--- config.mk ---
export PLATFORM = ihp-sg13g2
export DESIGN_NAME = approx_adder_sched
export DESIGN_NICKNAME = d
export VERILOG_FILES = /design/src/rtl/approx_adder_sched.sv
export SDC_FILE = /design/constraint.sdc
export NUM_CORES = 1
export LEC_CHECK = 0
export ABC_AREA = 1
export ABC_CLOCK_PERIOD_IN_PS = 1600
export BUFFER_PORTS_ARGS = -buffer_cell sg13g2_buf_2
export CAP_MARGIN = 20
export CORE_MARGIN = 18
export CORE_UTILIZATION = 48
export DETAILED_ROUTE_END_ITERATION = 8
export PLACE_DENSITY = 0.81
export SYNTH_ARGS = -nofsm -noshare
export SYNTH_HDL_FRONTEND = slang
export SYNTH_SLANG_ARGS = --single-unit
--- constraint.sdc ---
create_clock -name clk -period 1.6 [get_ports clk]
set_input_delay 0.08 -clock clk [delete_from_list [all_inputs] [get_ports clk]]
set_output_delay 0.08 -clock clk [all_outputs]
set_load 0.05 [all_outputs]
--- src/rtl/approx_adder_sched.sv ---
// Round-robin scheduler sharing one fixed-latency approximate adder between two requesters.
// Each result is checked against an exact sum, and the counters track operations and errors.
module approx_adder_sched #(
  parameter int W       = 16,
  parameter int ADD_LAT = 1,
  parameter int CNT_W   = 16
) (
  input  logic             clk,
  input  logic             rst,
  input  logic             req0_valid,
  output logic             req0_ready,
  input  logic [W-1:0]     req0_a,
  input  logic [W-1:0]     req0_b,
  input  logic             req0_cin,
  input  logic             req1_valid,
  output logic             req1_ready,
  input  logic [W-1:0]     req1_a,
  input  logic [W-1:0]     req1_b,
  input  logic             req1_cin,
  output logic             rsp0_valid,
  input  logic             rsp0_ready,
  output logic [W-1:0]     rsp0_sum,
  output logic             rsp0_err,
  output logic             rsp1_valid,
  input  logic             rsp1_ready,
  output logic [W-1:0]     rsp1_sum,
  output logic             rsp1_err,
  output logic [W-1:0]     add_a,
  output logic [W-1:0]     add_b,
  output logic             add_cin,
  input  logic [W-1:0]     add_sum,
  output logic [CNT_W-1:0] op_count,
  output logic [CNT_W-1:0] err_count,
  output logic             busy
);

  typedef enum logic [1:0] {IDLE, WAIT, RESP} state_t;

  localparam logic [3:0]       LAT     = 4'(ADD_LAT);
  localparam logic [CNT_W-1:0] CNT_MAX = {CNT_W{1'b1}};

  state_t         state;
  logic           rr_ptr;
  logic           gnt_id;
  logic [3:0]     wait_cnt;
  logic           grant;
  logic           accept;
  logic           rsp_hs;
  logic           cur_err;
  logic [W-1:0]   exact;

  // Ready is withheld during reset so a requester never sees a handshake that reset discards.
  always_comb begin
    grant      = rr_ptr ? req1_valid : !req0_valid;
    accept     = (state == IDLE) && !rst && (req0_valid || req1_valid);
    req0_ready = accept && !grant;
    req1_ready = accept && grant;
    exact      = add_a + add_b + W'(add_cin);
    rsp_hs     = gnt_id ? (rsp1_valid && rsp1_ready) : (rsp0_valid && rsp0_ready);
    cur_err    = gnt_id ? rsp1_err : rsp0_err;
    busy       = (state != IDLE);
  end

  always_ff @(posedge clk) begin
    if (rst) begin
      state      <= IDLE;
      rr_ptr     <= 1'b0;
      gnt_id     <= 1'b0;
      wait_cnt   <= '0;
      add_a      <= '0;
      add_b      <= '0;
      add_cin    <= 1'b0;
      rsp0_valid <= 1'b0;
      rsp0_sum   <= '0;
      rsp0_err   <= 1'b0;
      rsp1_valid <= 1'b0;
      rsp1_sum   <= '0;
      rsp1_err   <= 1'b0;
      op_count   <= '0;
      err_count  <= '0;
    end else begin
      case (state)
        IDLE: begin
          if (accept) begin
            add_a    <= grant ? req1_a : req0_a;
            add_b    <= grant ? req1_b : req0_b;
            add_cin  <= grant ? req1_cin : req0_cin;
            gnt_id   <= grant;
            rr_ptr   <= ~grant;
            wait_cnt <= LAT;
            state    <= WAIT;
          end
        end
        // The final WAIT cycle is the one in which the adder output is valid.
        WAIT: begin
          wait_cnt <= wait_cnt - 4'd1;
          if (wait_cnt <= 4'd1) begin
            if (gnt_id) begin
              rsp1_valid <= 1'b1;
              rsp1_sum   <= add_sum;
              rsp1_err   <= (add_sum != exact);
            end else begin
              rsp0_valid <= 1'b1;
              rsp0_sum   <= add_sum;
              rsp0_err   <= (add_sum != exact);
            end
            state <= RESP;
          end
        end
        RESP: begin
          if (rsp_hs) begin
            if (gnt_id) rsp1_valid <= 1'b0;
            else        rsp0_valid <= 1'b0;
            if (op_count != CNT_MAX)             op_count  <= op_count + 1'b1;
            if (cur_err && err_count != CNT_MAX) err_count <= err_count + 1'b1;
            state <= IDLE;
          end
        end
        default: state <= IDLE;
      endcase
    end
  end

endmodule
==> summary.md, run 1 <==
| Metric | Value |
|---|---|
| Worst Setup End Kind | flip-flop |
| CTS tree | done |
| Antenna diodes | 0 |
| Initial antenna violation count | 0 |
| Most common cell after layout, fill and taps aside | buf_2 |
| Outcome | complete, but fails checks |
| Initial DRC count | 533 |
| Fraction of layout cells with a size suffix above 1 | a little under a third |
| Total count of hold-check failures in the final report | 0 |
| CTS Sinks | about 110 |
| Vias per inst | 5.442 |
| Max-fanout violation count | 1 |
| Via Count | 6470 |
| Simple logic cell fraction of the synthesized area | between 20 and 25% |
| Crit path time final | 1.859 ns |
| Worst Slack Setup Final | -0.2590 ns |
| # setup viols final | 30 |
| Reg clk slew, reported paths | 0.03 ns |
| Die height | 182.5 um |
| Period utilisation layout | 116.2% |
| Vias in the first global route | around 6100 |
| Crit-path max FO | 3 |
| Failing checks | fanout limit, setup timing |
| Syn Inst Count | ~690 |
| Drt pass-1 iters | 5 |
| First-pass GRT wire length | about 43000 um |
| Synthesis-stage register bit count | ~110 |
| Avg WL per Cell | about 25 um |
| Slew HR | 90.00% |
| DRT Wirelength | 30240 um |
| CTS root buf | buf_8 |
| Fmax | 0.5379 GHz |
| GR Overflow Total | 0 |
| Initial Util | 49.15% |
| Worst-Skew Late Latency | 0.30 ns |
| Tot Pwr | 8196 uW |
| Count of warnings emitted by yosys | 1 |
| Peak supply drop | roughly 11000 uV |
| Tap Count | 0 |
| Max-cap violations | 0 |
| Leakage power | 0.4525 uW |
| Critical Path Source Type | flip-flop |
| Port bufs | 191 |
| Util after Layout | 75.42% |
| Tightest Pin Transition | 0.2507 ns |
| Largest net degree at the start of global routing | 17 |
| Post-synthesis to final-layout area growth | 53.43% |
| Post-synthesis mux area share | 0% |
| DRC | 0 |
| Die width | 182.5 um |
| RSZ-0062 raised after global routing | true |
| Num CTS Buffers | 17 |
| Die Area | 33310 um2 |
| Class of the worst hold path | primary input to flip-flop |
| GRT Total Usage | 11.42% |
| Nets | around 1300 |
| Worst Path Required | 1.79 ns |
| Final hold slack | 0.01685 ns |
| Core area | 20960 um2 |
| Library cells used by synthesis | 31 |
| Register area share after synthesis | 51.84% |
| Largest family of logic cells by synthesized area | simple AND/OR/NAND/NOR gates |
| Mapped Area | 10300 um2 |
| Syn Area/Cell | roughly 15 um2 |
| Max-slew violations | 0 |
| CTS H-tree lvls | 4 |
| DP HPWL | 20140 um |
| Post-synthesis xor/xnor area fraction | under 10% |
| Row Count | 38 |
| Post-synthesis compound-gate area fraction | 14.94% |
| DRT antenna net count | 0 |
| Ports | between 150 and 200 |
| Post-route clock skew | 0.007992 ns |
| Final GP Congestion | roughly 0.60 |
| Commonest cells after routing, fill and taps aside | 202 x buf_2, 148 x buf_1, 109 x tiehi |
| Pwr Density | about 520 nW/um2 |
| Critical path type | flip-flop to flip-flop |
| Critical Path AT | 2.05 ns |
| CTS Buffer Depth | 2 |
[layout make-up]
class	count	area, um2
sequential	109	5369
fill	873	5153
multi-input combinational	467	4629
timing repair buffer	388	3658
clock buffer	29	836.4
tie	109	791.1
inverter	84	508.0
clock inverter	3	16.33
[cells in the mapped netlist, drive strengths merged]
cell type / count / share of area (%)
a21o: 1 / 0.12
a21oi: 77 / 6.8
a221oi: 8 / 1.1
a22oi: 25 / 2.6
and2: 3 / 0.26
and3: 3 / 0.37
buf: 30 / 2.1
dfrbpq: 109 / 52
inv: 84 / 4.5
nand2: 108 / 8.1
nand2b: 10 / 0.99
nand3: 17 / 1.5
nand3b: 1 / 0.12
nand4: 3 / 0.32
nor2: 72 / 5.2
nor2b: 26 / 2.4
nor3: 32 / 3.0
o21ai: 48 / 4.2
or2: 5 / 0.44
tiehi: 1 / 0.070
xnor2: 21 / 3.0
xor2: 7 / 0.99
[power breakdown]
group	switching, uW	internal (uW)	total, uW
registers	124	4060	4180
clock network	822	1590	2410
logic	1050	557	1610
total	2000	6200	8200
[metrics by stage]
step	cell area (um2)	cells	setup slack, ns	setup TNS [ns]
floorplan	11160	799	-0.09286	-0.3146
global placement	13320	1043	-0.07372	-0.2797
detailed placement	13320	1043	-0.1350	-0.8997
CTS	15420	1181	-0.1321	-0.8991
global route	15810	1189	-0.3741	-8.141
finish	15810	1189	-0.2590	-3.991
[worst paths after layout]
| kind | depth (start not counted) | startpoint | to | slack [ns] |
|---|---|---|---|---|
| worst max-delay path | 19 | add_b[0] | rsp0_err | -0.26 |
| worst min-delay path | 3 | req0_cin | add_cin | 0.02 |
| worst max register to register | 19 | add_b[0] | rsp0_err | -0.26 |
| worst min register to register | 2 | rsp1_sum[3] | rsp1_sum[3] | 0.28 |
[state kept, by name, indices dropped and copies added (netlist names), 2 cells and up]
signal     cells
add_a         16
add_b         16
err_count     16
op_count      16
rsp0_sum      16
rsp1_sum      16
wait_cnt       4
state          2
[worst max-delay path, cell delays in order (launching register included)]
cell	delay [ns]
dfrbpq_2	0.19
nor2_2	0.04
o21ai_1	0.16
nand2_2	0.09
nand3_1	0.07
nand3_1	0.13
nand2_2	0.06
nand3_1	0.12
nand2_2	0.08
nand2_2	0.07
nand2_2	0.04
nand3_1	0.11
nand2_2	0.05
nand3_1	0.11
nand2_2	0.06
nand3_1	0.09
nand3_1	0.07
nand2_2	0.07
nor3_2	0.10
nor2b_2	0.04
[routing by layer]
layer	global-route usage (%)	routed length, um	vias up
Metal1	-	-	3224
Metal2	31.31	16040	2880
Metal3	15.71	11510	356
Metal4	0.6078	2670	10
Metal5	0	31	-
[cells by family (layout without fill, tap and decap cells)]
family                 after synthesis  in the layout
AND/OR/NAND/NOR                    280            280
AO/OA/AOI/OAI                      159            159
buffers and inverters              114            504
flip-flops                         109            109
XOR/XNOR                            28             28
other                                1            109
[repair_timing]
item	CTS	global route
setup buffers	65	16
hold buffers	41	1
endpoints found under the hold margin	31	1
gates resized for setup	27	62
setup endpoints to repair	26	41
pin swaps	11	31
(Power assumes the default switching activity.)
==> inputs of run 2 (changes only) <==
Settings changed: REMOVE_ABC_BUFFERS from default to 1.
==> run 2 against run 1 <==
  * The run still ends with fanout limit, setup timing unresolved
  * Setup slack better by 0.024 ns
  * Global-route usage down 0.30 points
  * Register-to-register slack better by 0.02 ns
  * Via count down 5.1%
  * Hold slack worse by 0.0051 ns
  * Cell count down 3.2%
  * Design area down 2.0%
  * Sequential share of layout area up 0.56 points
  * Combinational power about the same
  * Sequential cell count unchanged
  * Die area unchanged
  * Critical path depth up 2
  * Critical path type unchanged
==> summary.md, run 2 (synthesis results as in run 1) <==
| Metric | Value |
|---|---|
| Nets | between 1000 and 1500 |
| Post-synthesis to final-layout area growth | 50.41% |
| Critical Path AT | 2.02 ns |
| Initial antenna violation count | 0 |
| Vias in the first global route | 5990 |
| Most common cell after layout, fill and taps aside | buf_2 |
| Failing checks | fanout limit, setup timing |
| RSZ-0062 raised after global routing | true |
| Critical Path Source Type | flip-flop |
| Crit path time final | 1.835 ns |
| Final std cells w/o fill | 1151 |
| Tap Count | 0 |
| Cell Int Power | 6109 uW |
| Worst Path Required | 1.78 ns |
| DP HPWL | 19990 um |
| DRT antenna net count | 0 |
| Period utilisation layout | 114.7% |
| Reg clk slew, reported paths | around 0.030 ns |
| Flop pwr share | 51.8% |
| Combinational fraction of design power | 19.8% |
| Die width | 182.5 um |
| Psw | 1944 uW |
| Fmax | 0.5451 GHz |
| CTS Buffer Depth | 2 |
| Outcome | complete, but fails checks |
| Max-fanout violation count | 1 |
| CTS root buf | buf_8 |
| Crit-path max FO | 3 |
| Avg WL per Cell | 24.64 um |
| Clock power share | 28.3% |
| Finished Cell Area | 15500 um2 |
| Die Area | 33310 um2 |
| Ports | 192 |
| Row Count | 38 |
| Fraction of layout cells with a size suffix above 1 | 29.37% |
| First-pass GRT wire length | 41980 um |
| Die height | 182.5 um |
| Worst Slack Setup Final | -0.2346 ns |
| Pwr Density | 519.8 nW/um2 |
| Num CTS Buffers | 17 |
| Class of the worst hold path | primary input to flip-flop |
| Final GP Congestion | 0.5543 |
| Max-slew violations | 0 |
| GRT Total Usage | 11.12% |
| Drt pass-1 iters | 5 |
| Commonest cells after routing, fill and taps aside | 207 x buf_2, 109 x tiehi, 104 x dfrbpq_1 |
| Slew HR | 88.08% |
| Tightest Pin Transition | 0.2988 ns |
| Core area | 20960 um2 |
| DRC | 0 |
| Vias per inst | 5.332 |
| CTS Sinks | 109 |
| Initial Util | slightly below 50% |
| CTS tree | done |
| Initial DRC count | 375 |
| Antenna diodes | 0 |
| Switching share of power | between 20% and 30% |
| Total count of hold-check failures in the final report | 0 |
| Via Count | 6137 |
| # setup viols final | 24 |
| Peak supply drop | about 20000 uV |
| GR Overflow Total | 0 |
| Largest net degree at the start of global routing | 17 |
| Critical path type | flip-flop to flip-flop |
| Post-route clock skew | approximately 0.0051 ns |
| Placed Area | roughly 13000 um2 |
| Leakage power | between 0.4 and 0.5 uW |
| CTS H-tree lvls | 4 |
| Port bufs | 191 |
| DRT Wirelength | approximately 28000 um |
| Max-cap violations | 0 |
| Worst-Skew Late Latency | ~0.30 ns |
| # placed instances | about 1000 |
| Worst Setup End Kind | flip-flop |
==> run 2: cell count changes in the layout (fill, tap and decap cells not counted), sizes merged <==
| cell | before | now |
|---|---|---|
| dlygate4sd3 | 42 | 52 |
| buf | 375 | 327 |
==> run 2: metrics by stage <==
step / hold slack (ns) / worst slack (ns) / total power [uW] / setup TNS, ns / util, %
5_1_grt: 0.004695 / -0.4058 / 8323 / -5.661 / 73.93
2_1_floorplan: 0.1327 / -1.008 / 5126 / -36.34 / -
3_5_place_dp: 0.2636 / -0.1842 / 5666 / -1.496 / 63.25
3_3_place_gp: 0.2640 / -0.1261 / 5639 / -0.4241 / 63.25
6_report: 0.01170 / -0.2346 / 8054 / -1.562 / 73.93
4_1_cts: 0.0002241 / -0.1675 / 8037 / -0.5574 / 71.98
==> run 2: cell type report <==
class / instances / area, um2
Fill cell: 930 / 5465
Sequential cell: 109 / 5349
Multi-Input combinational cell: 467 / 4590
Timing Repair Buffer: 362 / 3514
Tie cell: 109 / 791.1
Clock buffer: 17 / 749.3
Inverter: 84 / 484.4
Clock inverter: 3 / 16.33
==> run 2: power groups by stage <==
stage / clock (uW) / combinational (uW) / sequential [uW]
final: 2280 / 1600 / 4180
after global routing: 2410 / 1720 / 4190
after CTS: 2310 / 1550 / 4170
after detailed placement: 0 / 1460 / 4200
after global placement: 0 / 1450 / 4190
after floorplan: 0 / 583 / 4540
==> run 2: metal layers <==
metal   wire length (um)  vias to the layer above  GRT usage [%]
Metal1                 -                     3156              -
Metal2             15370                     2755          29.07
Metal3             11580                      226          16.42
Metal4              1415                        0         0.5402
Metal5                 0                        -              0
==> run 2: final timing paths <==
check / startpoint / end / slack, ns / depth (start not counted)
hold reg to reg: rsp0_sum[6] / rsp0_sum[6] / 0.28 / 2
hold / removal: add_sum[14] / rsp0_sum[14] / 0.01 / 3
setup / recovery: add_b[0] / rsp0_err / -0.23 / 21
setup reg to reg: add_b[0] / rsp0_err / -0.23 / 21
==> run 2: worst max-delay path, cell delays in order (launching register included) <==
cell	delay, ns
dfrbpq_2	0.20
nor2_2	0.04
o21ai_1	0.14
nand2_2	0.08
nand3_1	0.06
nand3_1	0.12
nand2_2	0.06
nand3_1	0.08
nand2_2	0.06
nand2_2	0.06
nand2_2	0.04
nand3_1	0.11
nand2_2	0.06
nand3_1	0.12
nand2_2	0.06
nand2_1	0.06
nand2_1	0.05
nand2b_2	0.05
nand2_2	0.03
nand2_2	0.07
nor3_2	0.12
nor2b_2	0.04
==> run 2: repair_timing <==
action,in CTS,in global routing
setup buffers,18,15
resized for setup,22,78
hold buffers,52,0
pin swaps,9,31
setup endpoints to repair,25,53
hold endpoints to repair,38,0
==> inputs of run 3 (changes only) <==
Settings changed: ABC_AREA 1 to default, ABC_CLOCK_PERIOD_IN_PS 1600 to 2040, CORE_UTILIZATION 48 to 54, PLACE_DENSITY 0.81 to 0.85.
Clock period 1.6 ns to 2.04 ns, I/O delays scaled along.
==> run 3 against run 2 <==
  * The flow finishes with violations (fanout limit)
  * Wire length decreased by 13%
  * Critical path depth is 12 lower
  * Clock skew is 0.0014 ns higher
  * Count of clock-buffer cells in the layout is the same
  * Setup slack improved by 0.49 ns
  * First-iteration DRC count shrank 35%
  * Cell count decreased by 8.2%
  * Via count decreased by 7.6%
  * Sequential share of layout area is 1.7 points higher
  * Critical path type unchanged
  * Largest power group unchanged
  * Highest routed layer unchanged
==> summary.md, run 3 <==
| Metric | Value |
|---|---|
| Crit-path max FO | 7 |
| Main synth FF type | dfrbpq_1 |
| CTS Sinks | 109 |
| Die Area | approximately 33000 um2 |
| Flop2flop setup slack | 0.26 ns |
| Num CTS Buffers | 17 |
| Tap Count | 0 |
| Worst Path Required | 2.20 ns |
| # setup viols final | 0 |
| Core area | 20820 um2 |
| Mapped Area | 11390 um2 |
| Vias per inst | between 5 and 6 |
| Worst Slack Setup Final | 0.2554 ns |
| Leakage power | about 0.47 uW |
| Avg WL per Cell | 23.30 um |
| Slew HR | 84.14% |
| Critical Path AT | 1.94 ns |
| Largest net degree at the start of global routing | 17 |
| Tot Pwr | 6616 uW |
| Top post-synthesis cells by area | dfrbpq_1 47%, nor2_1 8.7%, nand2_1 6.2% |
| # placed instances | 1029 |
| Class of the worst hold path | primary input to flip-flop |
| Nets | 1144 |
| Initial DRC count | 244 |
| Register area share after synthesis | 46.87% |
| Count of warnings emitted by yosys | 1 |
| DP HPWL | 20040 um |
| Synthesis-stage register bit count | 109 |
| Max stage delay on crit path | 0.33 ns |
| Peak supply drop | 5672 uV |
| Total count of hold-check failures in the final report | 0 |
| Post-synthesis to final-layout area growth | 29.53% |
| Initial Util | about 55% |
| Reg clk slew, reported paths | 0.03 ns |
| Ports | 192 |
| Util after Layout | 70.87% |
| First-pass GRT wire length | between 30000 and 40000 um |
| RSZ-0062 raised after global routing | false |
| Most common cell after layout, fill and taps aside | buf_2 |
| Metal4 GRT Util | 0.1772% |
| DRT Wirelength | 24630 um |
| GR Overflow Total | 0 |
| Tightest Pin Transition | 0.3977 ns |
| Pwr Density | 448.3 nW/um2 |
| Commonest cells post-synth | 137 x nor2_1, 109 x dfrbpq_1, 98 x nand2_1, 53 x a21oi_1, 49 x xnor2_1 |
| Row Count | 38 |
| Max-cap violations | 0 |
| Library cells used by synthesis | 37 |
| Post-cts sizing count | 0 |
| Outcome | complete, but fails checks |
| CTS Buffer Depth | 2 |
| Post-route clock skew | 0.006540 ns |
| Antenna diodes | 0 |
| Initial antenna violation count | 0 |
| Metal2 Usage GRT | between 20% and 30% |
| GRT Total Usage | about a tenth |
| Max-slew violations | 0 |
| Gr busiest metal | Metal2 |
| Critical path type | flip-flop to flip-flop |
| Worst Setup End Kind | flip-flop |
| Commonest cells after routing, fill and taps aside | 193 x buf_2, 137 x nor2_1, 109 x dfrbpq_1, 109 x tiehi, 98 x nand2_1 |
| DRC | 0 |
| Most common cell in the netlist | nor2_1 |
| Slowest stage cell, crit path | a221oi_1 |
| CTS H-tree lvls | 4 |
| CTS root buf | buf_8 |
| Failing checks | fanout limit |
| GR Layer Usage Metal3 | around 16% |
| Port bufs | 191 |
| Syn Area/Cell | roughly 16 um2 |
| Final std cells w/o fill | 1057 |
| DRT antenna net count | 0 |
| Critical Path Source Type | flip-flop |
| Crit path time final | 1.785 ns |
| Vias in the first global route | 5848 |
| Worst slack, placed | between 0.3 and 0.4 ns |
| Period utilisation layout | ~87% |
| Drt pass-1 iters | 5 |
| Die width | 181.3 um |
| Die height | 181.3 um |
| Worst-Skew Late Latency | 0.30 ns |
| Setup TNS | 0 ns |
| Syn Inst Count | 728 |
| Worst-path cell chain | nor2_1 -> nor4_2 -> a22oi_1 -> a221oi_1 -> o21ai_1 -> mux2_1 -> nand2_1 -> nor4_2 -> a221oi_1 |
| Max-fanout violation count | 1 |
| Fraction of layout cells with a size suffix above 1 | 20.81% |
| CTS tree | done |
| Fmax | 0.5603 GHz |
| Share of the synthesized area in the top cell type | 46.87% |
| Final GP Congestion | approximately 0.55 |
| Area leader, netlist | dfrbpq_1 |
| Via Count | ~5700 |
run 3: kinds of logic after synthesis:
group           share of synthesized area, %
xor+xnor                               8.664
flops                                  46.87
buf+inv                                3.998
compound gates                         7.929
simple gates                           26.42
other cells                          0.06371
mux                                    6.052
run 3: where the power goes:
part           internal, uW  switching (uW)  total [uW]
combinational           587             946        1530
sequential             3160             144        3310
clock                  1180             600        1780
run 3: cell type report:
| cell class | count | area (um2) |
|---|---|---|
| Clock buffer | 17 | 749.3 |
| Timing Repair Buffer | 245 | 2208 |
| Fill cell | 1007 | 6066 |
| Sequential cell | 109 | 5340 |
| Tie cell | 109 | 791.1 |
| Multi-Input combinational cell | 565 | 5590 |
| Clock inverter | 3 | 16.33 |
| Inverter | 9 | 61.69 |
run 3: worst paths after layout:
check	cells after the start	startpoint	to
setup / recovery	9	add_b[2]	rsp0_err
hold / removal	3	add_sum[8]	rsp1_sum[8]
setup reg to reg	9	add_b[2]	rsp0_err
hold reg to reg	2	rsp0_sum[2]	rsp0_sum[2]
run 3: through the flow:
stage | instance area, um2 | hold slack, ns
global placement | 13860 | 0.2855
detailed placement | 13860 | 0.2879
finish | 14760 | 0.01150
CTS | 14760 | 0.0002912
floorplan | 11780 | 0.1547
global route | 14760 | 0.004982
run 3: timing repair:
| item | CTS | global route |
|---|---|---|
| setup buffers | 0 | 0 |
| hold buffers | 8 | 0 |
| hold endpoints to repair | 13 | 0 |
run 3: worst max-delay path, delay by kind of cell, from the launching register on:
family           cells  cell delay, ns
AND/OR/NAND/NOR      4            0.48
AO/OA/AOI/OAI        4            0.77
flip-flops           1            0.25
multiplexers         1            0.15
run 3: per-layer routing:
| metal | routed length (um) | part of all wire (%) |
|---|---|---|
| Metal2 | 13230 | 54 |
| Metal3 | 10740 | 44 |
| Metal4 | 660 | 2.7 |
| Metal5 | 0 | 0 |
